<file path="src/rtl/triple_compare_sequencer.sv">
// triple_compare_sequencer: groups a word stream into A/B/C triples,
// compares each once, holds result. Signed mode: TRIPLE_CMP_SIGNED_EN.
module triple_compare_sequencer (
  input  logic        clk,
  input  logic        rst_n,
  input  logic        clear,
  input  logic [15:0] in_data,
  input  logic        in_valid,
  output logic        in_ready,
  output logic        out_valid,
  input  logic        out_ready,
  output logic [1:0]  out_largest,
  output logic [1:0]  out_smallest,
  output logic [2:0]  out_eq,
  output logic        out_all_equal,
  output logic [15:0] out_max,
  output logic [15:0] out_min
);

  typedef enum logic [1:0] {
    COLLECT,
    COMPARE,
    HOLD
  } state_t;

  state_t      state;
  state_t      state_nx;
  logic [1:0]  cnt;
  logic [1:0]  cnt_nx;
  logic        accept;
  logic [15:0] a;
  logic [15:0] b;
  logic [15:0] c;

  function automatic logic gt(
    input logic [15:0] x,
    input logic [15:0] y
  );
`ifdef TRIPLE_CMP_SIGNED_EN
    return $signed(x) > $signed(y);
`else
    return x > y;
`endif
  endfunction

  logic        gt_ab, gt_ba;
  logic        gt_ac, gt_ca;
  logic        gt_bc, gt_cb;
  logic [15:0] max_ab, min_ab;
  logic [15:0] max_v, min_v;
  logic [1:0]  lg_v, sm_v;
  logic [2:0]  eq_v;

  assign gt_ab  = gt(a, b);
  assign gt_ba  = gt(b, a);
  assign gt_ac  = gt(a, c);
  assign gt_ca  = gt(c, a);
  assign gt_bc  = gt(b, c);
  assign gt_cb  = gt(c, b);
  assign max_ab = gt_ab ? a : b;
  assign min_ab = gt_ab ? b : a;
  assign max_v  = gt(c, max_ab) ? c : max_ab;
  assign min_v  = gt(min_ab, c) ? c : min_ab;
  assign eq_v   = {a == c, b == c, a == b};

  // index of a strictly-greatest / strictly-least input, else tie code
  always_comb begin
    lg_v = 2'b11;
    sm_v = 2'b11;
    unique case (1'b1)
      gt_ab & gt_ac: lg_v = 2'b00;
      gt_ba & gt_bc: lg_v = 2'b01;
      gt_ca & gt_cb: lg_v = 2'b10;
      default: ;
    endcase
    unique case (1'b1)
      gt_ba & gt_ca: sm_v = 2'b00;
      gt_ab & gt_cb: sm_v = 2'b01;
      gt_ac & gt_bc: sm_v = 2'b10;
      default: ;
    endcase
  end

  // next-state, word counter and handshake; clear overrides all
  always_comb begin
    state_nx = state;
    cnt_nx   = cnt;
    in_ready = 1'b0;
    accept   = 1'b0;
    unique case (state)
      COLLECT: begin
        in_ready = 1'b1;
        accept   = in_valid;
        if (in_valid) begin
          if (cnt == 2'd2) begin
            cnt_nx   = 2'd0;
            state_nx = COMPARE;
          end else begin
            cnt_nx = cnt + 2'd1;
          end
        end
      end
      COMPARE: state_nx = HOLD;
      HOLD: begin
        if (out_ready) begin
          state_nx = COLLECT;
        end
      end
      default: state_nx = COLLECT;
    endcase
    if (clear) begin
      state_nx = COLLECT;
      cnt_nx   = 2'd0;
      accept   = 1'b0;
    end
  end

  // state and counter registers
  always_ff @(posedge clk or negedge rst_n) begin
    if (!rst_n) begin
      state <= COLLECT;
      cnt   <= 2'd0;
    end else begin
      state <= state_nx;
      cnt   <= cnt_nx;
    end
  end

  // operand capture in arrival order
  always_ff @(posedge clk or negedge rst_n) begin
    if (!rst_n) begin
      a <= '0;
      b <= '0;
      c <= '0;
    end else if (accept) begin
      unique case (cnt)
        2'd0:    a <= in_data;
        2'd1:    b <= in_data;
        default: c <= in_data;
      endcase
    end
  end

  // result registers load once per triple; clear leaves them intact
  always_ff @(posedge clk or negedge rst_n) begin
    if (!rst_n) begin
      out_largest   <= 2'b11;
      out_smallest  <= 2'b11;
      out_eq        <= 3'b000;
      out_all_equal <= 1'b0;
      out_max       <= '0;
      out_min       <= '0;
    end else if (state == COMPARE && !clear) begin
      out_largest   <= lg_v;
      out_smallest  <= sm_v;
      out_eq        <= eq_v;
      out_all_equal <= &eq_v;
      out_max       <= max_v;
      out_min       <= min_v;
    end
  end

  assign out_valid = (state == HOLD);

endmodule

</file>
<file path="config.mk">
export PLATFORM = ihp-sg13g2
export DESIGN_NAME = triple_compare_sequencer
export DESIGN_NICKNAME = d
export VERILOG_FILES = /design/src/rtl/triple_compare_sequencer.sv
export SDC_FILE = /design/constraint.sdc
export NUM_CORES = 1
export LEC_CHECK = 0
export BUFFER_PORTS_ARGS = -buffer_cell sg13g2_buf_4
export CORE_MARGIN = 30
export CORE_UTILIZATION = 45
export CTS_CLUSTER_DIAMETER = 80
export DETAILED_ROUTE_END_ITERATION = 8
export PLACE_DENSITY_LB_ADDON = 0.2
export SLEW_MARGIN = 25
export SYNTH_ARGS = -nofsm -noshare
export SYNTH_HDL_FRONTEND = slang
export SYNTH_SLANG_ARGS = --single-unit
</file>
<file path="constraint.sdc">
create_clock -name clk -period 1.7 [get_ports clk]
set_input_delay 0.17 -clock clk [delete_from_list [all_inputs] [get_ports clk]]
set_output_delay 0.17 -clock clk [all_outputs]
set_load 0.1 [all_outputs]
</file>
==> results.md, run 1 <==
- Slew @ Worst Pin: approximately 0.37 ns
- Worst-Skew Late Latency: just over 0.3 ns
- YS warnings: 1
- TritonCTS buffer count: 17
- Via density: roughly 6.4
- Initial antenna violation count: 0
- Pins Over Slew Limit: 0
- Avg Synthesized Cell Area: roughly 18 um2
- Max-fanout violation count: 1
- Dpl hpwl: about 18000 um
- Leak: roughly 700 nW
- First-pass GRT wire length: between 30000 and 40000 um
- Worst min-delay path class: input pin to flop
- Final #Nets: between 700 and 800
- Unrepaired setup endpoints after global routing: true
- Fraction of layout cells with a size suffix above 1: 0.232
- Max FO, Critical Path: 5
- Pwr dens: slightly below 800 nW/um2
- Setup TNS: 0 ns
- Cell Count, Final, Fillers Out: between 700 and 800
- Die W: between 200 and 250 um
- Antenna-violating nets left: 0
- DRC Markers: 0
- Metal2 usage: 0.154
- Worst VDD drop: 10600 uV
- H-tree depth: 4
- Initial detailed-routing violation count: between 200 and 250
- Core Footprint: 22100 um2
- Metal4 GRT Util: 0.00175
- Commonest cells post-synth: dfrbpq_1 (92), mux2_1 (60), o21ai_1 (48)
- Routability congestion estimate: ~0.51
- FILL cells: ~1.2k
- Die Area: roughly 44000 um2
- GRT busiest layer: Metal2
- Yosys reg bits: 92
- Most common cell in the netlist: dfrbpq_1
- Antenna cells: 0
- All-Layer GR Usage: 0.0671
- Final Skew: between 0.01 and 0.015 ns
- Average routed wire per standard cell: roughly 31 um
- HP Start: clear
- CP Data Arrival Time: 1.82 ns
- Clock period minus worst slack: 1.64 ns
- Failing checks: max-fanout violations
- CTS tree: built
- Outcome: finished with violations
- Fin crit share: 0.963
- Ys flop type: dfrbpq_1
- Yosys cell types: 37
- Share of the yosys chip area belonging to registers: 0.440
- CP Capture Type: flop
- Largest net degree at the start of global routing: 17
- # setup viols final: 0
- Hold Buf Count CTS: 0
- Routing usage on Metal3: 0.117
- Cell count after synthesis: around 580
- Finished Core Util: 0.554
- FF-to-FF Start: c[2]
- # IOs: 63
- Initial Util: 0.463
- Total wire length: 22700 um
- Vias in the first global route: ~4.8k
- CTS max path bufs: 2
- Max-Cap Viols: 0
- Placed insts: slightly below 700
- Max-Slew Margin vs Limit: 0.852
- Max Clk Rate: about 0.61 GHz
- Reg clk slew, reported paths: 0.03 ns
- Startpoint Class: flop
- IO Port Bufs: between 60 and 70
- Via count: approximately 4.7k
- Clk Tree Root Cell: buf_8
- Post-synthesis cell area: around 10000 um2
- Setup CP Type: flop to flop
- Synth area leaders: dfrbpq_1 (44%), mux2_1 (11%), buf_8 (5.3%), o21ai_1 (4.2%), a22oi_1 (4.2%)
- TritonRoute pass-1 iters: 4
- Post-synth top area share: 0.440
- Die span in y: approximately 210 um
- Final Hold Fails: 0
- # rows: 39
- Crit path from: c[2]
- Final hold slack: between 0.02 and 0.025 ns
- TritonCTS Sinks: 92
- GR Overflow Total: 0
- TAP cells: 0
- Required time worst endpoint: roughly 1.9 ns
- Area leader, netlist: dfrbpq_1
- Area grow syn2layout: 19.8%
- Mapped Nets: between 500 and 600
[final timing paths]
| kind | to | slack (ns) | cells after the start |
|---|---|---|---|
| max reg2reg | out_max[1] | 0.06 | 10 |
| max | out_max[1] | 0.06 | 10 |
| min reg2reg | state[0] | 0.30 | 1 |
| min in group asynchronous | b[4] | 0.10 | 1 |
| max in group asynchronous | out_max[11] | 0.99 | 3 |
| min | cnt[1] | 0.02 | 2 |
[layout by cell type, fill, tap and decap left out, drive strengths merged]
cell,netlist,layout
buf,64,220
nand2,21,21
nor2b,29,29
o21ai,48,48
and2,4,4
nand3b,2,2
a221oi,15,15
or2,1,1
nor4,8,8
dfrbpq,92,92
nor2,15,15
a21o,7,7
a21oi,33,33
nand4,7,7
and4,2,2
nor3,10,10
xnor2,10,10
nand2b,27,27
nand3,16,16
a22oi,40,40
xor2,20,20
mux2,62,62
and3,9,9
or4,1,1
inv,33,37
[where the power goes]
group / internal, W / switching [W] / total, W
combinational: 0.00146 / 0.00204 / 0.00351
clock: 0.00142 / 0.000657 / 0.00207
sequential: 0.00364 / 0.000365 / 0.00401
total: 0.00652 / 0.00307 / 0.00959
[area by class of cell]
class	count	area, um2	area share
flip-flops and latches	92	4550	0.371
inverters	33	185	0.0151
clock buffers	17	749	0.0610
repair buffers	203	2170	0.177
clock inverters	4	21.8	0.00177
multi-input cells	387	4600	0.375
[metal layers]
metal	wire (um)	up-vias
Metal1	-	2423
Metal2	11000	2214
Metal4	817	3
Metal5	23	-
Metal3	10900	105
[registers in the layout (all words and copies together), names as in the netlist]
| register | flops |
|---|---|
| out_max | 16 |
| out_largest | 2 |
| out_min | 16 |
| cnt | 2 |
| state | 2 |
| a | 16 |
| b | 16 |
| out_eq | 3 |
| out_smallest | 2 |
| out_all_equal | 1 |
| c | 16 |
[critical path: stages (launching register included)]
cell and delay [ns]:
dfrbpq_1 0.22, nor2b_2 0.14, nor4_2 0.05, a221oi_1 0.21, o21ai_1 0.12, a221oi_1 0.21, buf_2 0.15, nor2_2 0.06
buf_8 0.09, a221oi_1 0.17, nand2b_1 0.11
[repair_timing]
item | CTS | global route
pin swaps | 6 | 36
setup endpoints to repair | 27 | 34
resized for setup | 6 | 60
setup buffers | 9 | 20
[through the flow]
step / total power (W) / cell area, um2 / setup WS [ns]
6_report: 0.00959 / 12300 / 0.0629
5_1_grt: 0.0100 / 12300 / -0.0301
4_1_cts: 0.00941 / 11900 / 0.00236
3_5_place_dp: 0.00726 / 11000 / -0.121
3_3_place_gp: 0.00722 / 11000 / -0.109
2_1_floorplan: 0.00661 / 10300 / 0.129
[kinds of logic (layout without fill, tap and decap cells)]
group / Yosys count / count (layout) / share of synthesized area
compound gates: 143 / 143 / 0.145
xor+xnor: 30 / 30 / 0.0425
buf+inv: 97 / 257 / 0.121
flops: 92 / 92 / 0.440
mux: 62 / 62 / 0.110
simple gates: 152 / 152 / 0.142
Note: power is estimated with default switching activity, not from simulation.
==> inputs of run 2 (changes only) <==
--- a/config.mk
+++ b/config.mk
@@ -6,11 +6,13 @@
 export NUM_CORES = 1
 export LEC_CHECK = 0
 export BUFFER_PORTS_ARGS = -buffer_cell sg13g2_buf_4
+export CELL_PAD_IN_SITES_DETAIL_PLACEMENT = 1
+export CELL_PAD_IN_SITES_GLOBAL_PLACEMENT = 1
 export CORE_MARGIN = 30
 export CORE_UTILIZATION = 45
 export CTS_CLUSTER_DIAMETER = 80
 export DETAILED_ROUTE_END_ITERATION = 8
-export PLACE_DENSITY_LB_ADDON = 0.2
+export PLACE_DENSITY = 0.81
 export SLEW_MARGIN = 25
 export SYNTH_ARGS = -nofsm -noshare
 export SYNTH_HDL_FRONTEND = slang
==> results.md, run 2 (same netlist as run 1, synthesis figures left out) <==
- CTS max path bufs: 2 (unchanged)
- Max-Cap Viols: 0 (unchanged)
- Crit-path leading delay family: compound AO/OA/AOI/OAI gates
- Routing usage on Metal3: 0.121 (+0.00407)
- Reg clk slew, reported paths: 0.03 ns (about the same)
- Dpl hpwl: 19400 um (+9.0%)
- H-tree depth: 4 (unchanged)
- Buffers & Inverters on Critical Path: 1 (-1)
- Clock period minus worst slack: 1.84 ns (+0.201 ns)
- Final Hold Fails: 0 (unchanged)
- Fin crit share: 1.08 (+0.118)
- Via density: 7.12 (+10%)
- TritonRoute pass-1 iters: 4 (unchanged)
- Worst-path cell chain: nand2b_1 > nand3b_1 > a221oi_1 > o21ai_1 > a221oi_1 > and4_2 > buf_8 > a22oi_1 > o21ai_1
- IO Port Bufs: 62 (unchanged)
- Hold Path Depth: 2 (unchanged)
- TAP cells: 0 (unchanged)
- Antenna cells: 0 (unchanged)
- Worst-case reg-to-reg path depth: 9 (-1)
- First-pass GRT wire length: 38700 um (+15%)
- Required time worst endpoint: 1.85 ns (-0.03 ns)
- Pins Over Slew Limit: 0 (unchanged)
- Vias in the first global route: 5065 (+5.9%)
- Average routed wire per standard cell: 37.3 um (+21%)
- TritonCTS Sinks: 92 (unchanged)
- Setup CP Type: flop to flop
- Max-Slew Margin vs Limit: 0.854 (+0.00241)
- Slew @ Worst Pin: 0.365 ns (-0.00605 ns)
- Outcome: finished with violations
- Initial Util: 0.463 (unchanged)
- TritonCTS buffer count: 17 (unchanged)
- Die W: 211 um (unchanged)
- Worst-Skew Late Latency: 0.30 ns (about the same)
- Area after DPL: 10900 um2 (-0.58%)
- Routability congestion estimate: 0.514 (+0.33%)
- All-Layer GR Usage: 0.0764 (+0.00931)
- Total wire length: 26600 um (+17%)
- Max-fanout violation count: 1 (unchanged)
- Hold Buf Count CTS: 0 (unchanged)
- Fraction of layout cells with a size suffix above 1: 0.228 (-0.00481)
- Max Clk Rate: 0.544 GHz (-11%)
- CP Data Arrival Time: 1.98 ns (+0.16 ns)
- Worst VDD drop: 6510 uV (-39%)
- Crit-path max cell delay: 0.34 ns (+0.12 ns)
- Worst path depth: 9 (-1)
- Unrepaired setup endpoints after global routing: true
- Pwr dens: 807 nW/um2 (+3.3%)
- DRC Markers: 0 (unchanged)
- Slowest CP cell: and4_2
- Final #Nets: 731 (-3.2%)
- Core Footprint: 22100 um2 (unchanged)
- # rows: 39 (unchanged)
- Post-Place Setup Slack: -0.188 ns (-0.0673 ns)
- Final Skew: 0.0112 ns (-0.000679 ns)
- Initial antenna violation count: 0 (unchanged)
- Final worst slack: -0.138 ns (-0.201 ns)
- Die Area: 44500 um2 (unchanged)
- Initial detailed-routing violation count: 377 (+55%)
- Via count: 5066 (+6.8%)
- Area grow syn2layout: 17.9%
- GRT busiest layer: Metal2
- CP Capture Type: flop
- Metal2 usage: 0.191 (+0.0374)
- Metal4 GRT Util: 0.00127 (-0.000487)
- # setup viols final: 31 (+31)
- Leak: 646 nW (-8.8%)
- Largest net degree at the start of global routing: 17 (unchanged)
- Die span in y: 211 um (unchanged)
- CTS tree: built
- Clk Tree Root Cell: buf_8
- Worst min-delay path class: input pin to flop
- Max FO, Critical Path: 5 (unchanged)
- Startpoint Class: flop
- Failing checks: max-fanout violations, negative setup slack
- Final Cell Area: 12100 um2 (-1.5%)
- Most common cell after layout, fill and taps aside: dfrbpq_1
- # IOs: 63 (unchanged)
- Antenna-violating nets left: 0 (unchanged)
- Commonest cells after routing, fill and taps aside: dfrbpq_1 (79), buf_1 (76), buf_4 (70), mux2_1 (60), o21ai_1 (48)
- GR Overflow Total: 0 (unchanged)
==> run 2: cell count changes in the layout (fill, tap and decap cells not counted), sizes merged <==
| cell | change |
|---|---|
| buf | -24 |
==> run 2: layout make-up <==
| type | count | area [um2] |
|---|---|---|
| timing repair buffer | 179 | 2030 |
| inverter | 33 | 183 |
| multi-input combinational | 387 | 4580 |
| clock inverter | 4 | 21.8 |
| clock buffer | 17 | 749 |
| sequential | 92 | 4530 |
| fill | 1443 | 10100 |
==> run 2: repair_timing <==
action                                 4_1_cts  5_1_grt
gates resized for setup                     29       25
setup endpoints to repair                   33       34
setup buffers                               13        7
endpoints found under the hold margin        0        0
cloned                                       0        0
pin swaps                                   27       36
==> run 2: path summary, 6_finish.rpt <==
| kind | end | slack, ns | from |
|---|---|---|---|
| max reg2reg | out_min[1] | -0.14 | b[1] |
| max | out_min[1] | -0.14 | b[1] |
| min | state[1] | 0.02 | clear |
| max in group asynchronous | out_max[3] | 1.11 | rst_n |
| min reg2reg | out_eq[0] | 0.31 | out_eq[0] |
| min in group asynchronous | out_max[14] | 0.22 | rst_n |
==> run 2: metal layers <==
metal | vias to the layer above | wire, um
Metal5 | - | 41
Metal4 | 5 | 1690
Metal1 | 2372 | -
Metal3 | 249 | 11600
Metal2 | 2440 | 13200
==> run 2: metrics by stage <==
step | instances | total power [W] | hold WS, ns | setup TNS, ns | utilization
after floorplan | 576 | 0.00661 | 0.267 | 0 | -
after global placement | 674 | 0.00725 | 0.285 | -0.601 | 0.494
after detailed placement | 674 | 0.00737 | 0.284 | -2.95 | 0.494
after CTS | 708 | 0.00962 | 0.0111 | -0.118 | 0.540
after global routing | 712 | 0.0101 | -0.00714 | -5.41 | 0.546
final | 712 | 0.00976 | 0.0229 | -2.46 | 0.546
==> run 2: where the power goes <==
group	internal (W)	switching [W]	total, W
sequential	0.00363	0.000410	0.00404
clock	0.00142	0.000683	0.00210
combinational	0.00144	0.00219	0.00362
==> inputs of run 3 (changes only) <==
--- a/config.mk
+++ b/config.mk
@@ -9,10 +9,10 @@
 export CELL_PAD_IN_SITES_DETAIL_PLACEMENT = 1
 export CELL_PAD_IN_SITES_GLOBAL_PLACEMENT = 1
 export CORE_MARGIN = 30
-export CORE_UTILIZATION = 45
+export CORE_UTILIZATION = 49
 export CTS_CLUSTER_DIAMETER = 80
 export DETAILED_ROUTE_END_ITERATION = 8
-export PLACE_DENSITY = 0.81
+export PLACE_DENSITY = 0.87
 export SLEW_MARGIN = 25
 export SYNTH_ARGS = -nofsm -noshare
 export SYNTH_HDL_FRONTEND = slang
==> results.md, run 3 (same netlist as run 1, synthesis figures left out) <==
- Die W: 205 um (-3.0%)
- Required time worst endpoint: 1.88 ns (+0.03 ns)
- Max FO, Critical Path: 7 (+2)
- Routability congestion estimate: 0.524 (+1.9%)
- Vias in the first global route: 5061 (-0.079%)
- Most common cell after layout, fill and taps aside: buf_1
- Post-Place Setup Slack: -0.0736 ns (+0.114 ns)
- Via density: 7.37 (+3.6%)
- Max Clk Rate: 0.549 GHz (+0.96%)
- Leak: 537 nW (-17%)
- Worst min-delay path class: input pin to flop
- Cell Count, Final, Fillers Out: 731 (+2.7%)
- Fraction of layout cells with a size suffix above 1: 0.244 (+0.0160)
- H-tree depth: 4 (unchanged)
- Final #Nets: 750 (+2.6%)
- First-pass GRT wire length: 37900 um (-2.1%)
- Via count: 5390 (+6.4%)
- Largest net degree at the start of global routing: 17 (unchanged)
- CTS tree: built
- Pins Over Slew Limit: 0 (unchanged)
- Final Cell Area: 12300 um2 (+1.7%)
- Clock period minus worst slack: 1.82 ns (-0.0175 ns)
- Max-fanout violation count: 1 (unchanged)
- Worst-Skew Late Latency: 0.30 ns (about the same)
- Hold Buf Count CTS: 0 (unchanged)
- Worst VDD drop: 13000 uV (+100%)
- Final worst slack: -0.120 ns (+0.0175 ns)
- Dpl hpwl: 19400 um (-0.23%)
- Slew @ Worst Pin: 0.324 ns (-0.0410 ns)
- Placed insts: 675 (+0.15%)
- # setup viols final: 31 (unchanged)
- CP Capture Type: flop
- Antenna-violating nets left: 0 (unchanged)
- Area after DPL: 11000 um2 (+0.15%)
- Initial antenna violation count: 0 (unchanged)
- CTS max path bufs: 2 (unchanged)
- Die span in y: 205 um (-3.0%)
- # rows: 38 (-2.6%)
- Commonest cells after routing, fill and taps aside: buf_1 (97), dfrbpq_1 (69), buf_4 (67), mux2_1 (60), o21ai_1 (48)
- Max-Slew Margin vs Limit: 0.871 (+0.0163)
- Core Footprint: 20700 um2 (-6.6%)
- # IOs: 63 (unchanged)
- Final Skew: 0.0106 ns (-0.000567 ns)
- Fin crit share: 1.07 (-0.0103)
- Finished Core Util: 0.595 (+0.0488)
- Die Area: 41900 um2 (-5.9%)
- Failing checks: max-fanout violations, negative setup slack
- TAP cells: 0 (unchanged)
- IO Port Bufs: 62 (unchanged)
- Initial detailed-routing violation count: 463 (+23%)
- DRC Markers: 0 (unchanged)
- Pwr dens: 814 nW/um2 (+0.88%)
- Outcome: finished with violations
- Setup CP Type: flop to flop
- Final Hold Fails: 0 (unchanged)
- All-Layer GR Usage: 0.0794 (+0.00297)
- Total wire length: 28600 um (+7.7%)
- CP Data Arrival Time: 2.00 ns (+0.02 ns)
- Reg clk slew, reported paths: 0.03 ns (about the same)
- Average routed wire per standard cell: 39.1 um (+4.9%)
- Unrepaired setup endpoints after global routing: true
- GR Overflow Total: 0 (unchanged)
- Initial Util: 0.496 (+0.0328)
- Area grow syn2layout: 20.0%
- TritonCTS Sinks: 92 (unchanged)
- TritonRoute pass-1 iters: 5 (+1)
- Clk Tree Root Cell: buf_8
- Antenna cells: 0 (unchanged)
- TritonCTS buffer count: 17 (unchanged)
- Startpoint Class: flop
- Max-Cap Viols: 0 (unchanged)
[run 3: power breakdown]
| part | internal (W) | total [W] | switching (W) |
|---|---|---|---|
| logic | 0.00152 | 0.00384 | 0.00232 |
| clock network | 0.00142 | 0.00211 | 0.000691 |
| registers | 0.00364 | 0.00406 | 0.000422 |
| total | 0.00658 | 0.0100 | 0.00344 |
[run 3: layout make-up]
cell class,instances,area [um2]
Multi-Input combinational cell,387,4620
Sequential cell,92,4550
Fill cell,1328,8380
Clock inverter,4,21.8
Timing Repair Buffer,198,2170
Inverter,33,185
Clock buffer,17,749
[run 3: layer usage]
metal,up-vias,track usage,routed length (um)
Metal1,2399,-,-
Metal2,2675,0.204,14400
Metal3,308,0.122,12000
Metal4,8,0.00115,2120
Metal5,-,0,84
[run 3: what timing repair did]
action                     CTS  global route
setup endpoints to repair   33            34
pin swaps                   11            57
cloned                       0             0
resized for setup           14            60
setup buffers                4            31
[run 3: path summary, 6_finish.rpt]
check	endpoint	slack, ns	from	depth (start not counted)
worst min-delay path	cnt[1]	0.02	clear	2
max in group asynchronous	a[9]	1.06	rst_n	3
min in group asynchronous	out_min[3]	0.07	rst_n	1
worst min register to register	out_min[15]	0.31	out_min[15]	2
worst max-delay path	out_max[1]	-0.12	b[12]	10
worst max register to register	out_max[1]	-0.12	b[12]	10
[run 3: worst max-delay path: stages, from the launching register on]
cell	delay [ns]
dfrbpq_1	0.28
nor2b_1	0.13
nor2_1	0.11
nand4_1	0.22
a21o_1	0.19
a21oi_2	0.13
buf_2	0.14
buf_1	0.10
o21ai_1	0.10
a221oi_1	0.20
nand2b_1	0.11
[run 3: through the flow]
stage	setup TNS, ns	hold WS [ns]	total power, W
6_report	-1.53	0.0228	0.0100
5_1_grt	-5.33	0.0118	0.0104
4_1_cts	-0.0247	0.00785	0.00954
3_5_place_dp	-0.536	0.305	0.00734
3_3_place_gp	-0.275	0.281	0.00721
2_1_floorplan	0	0.267	0.00661
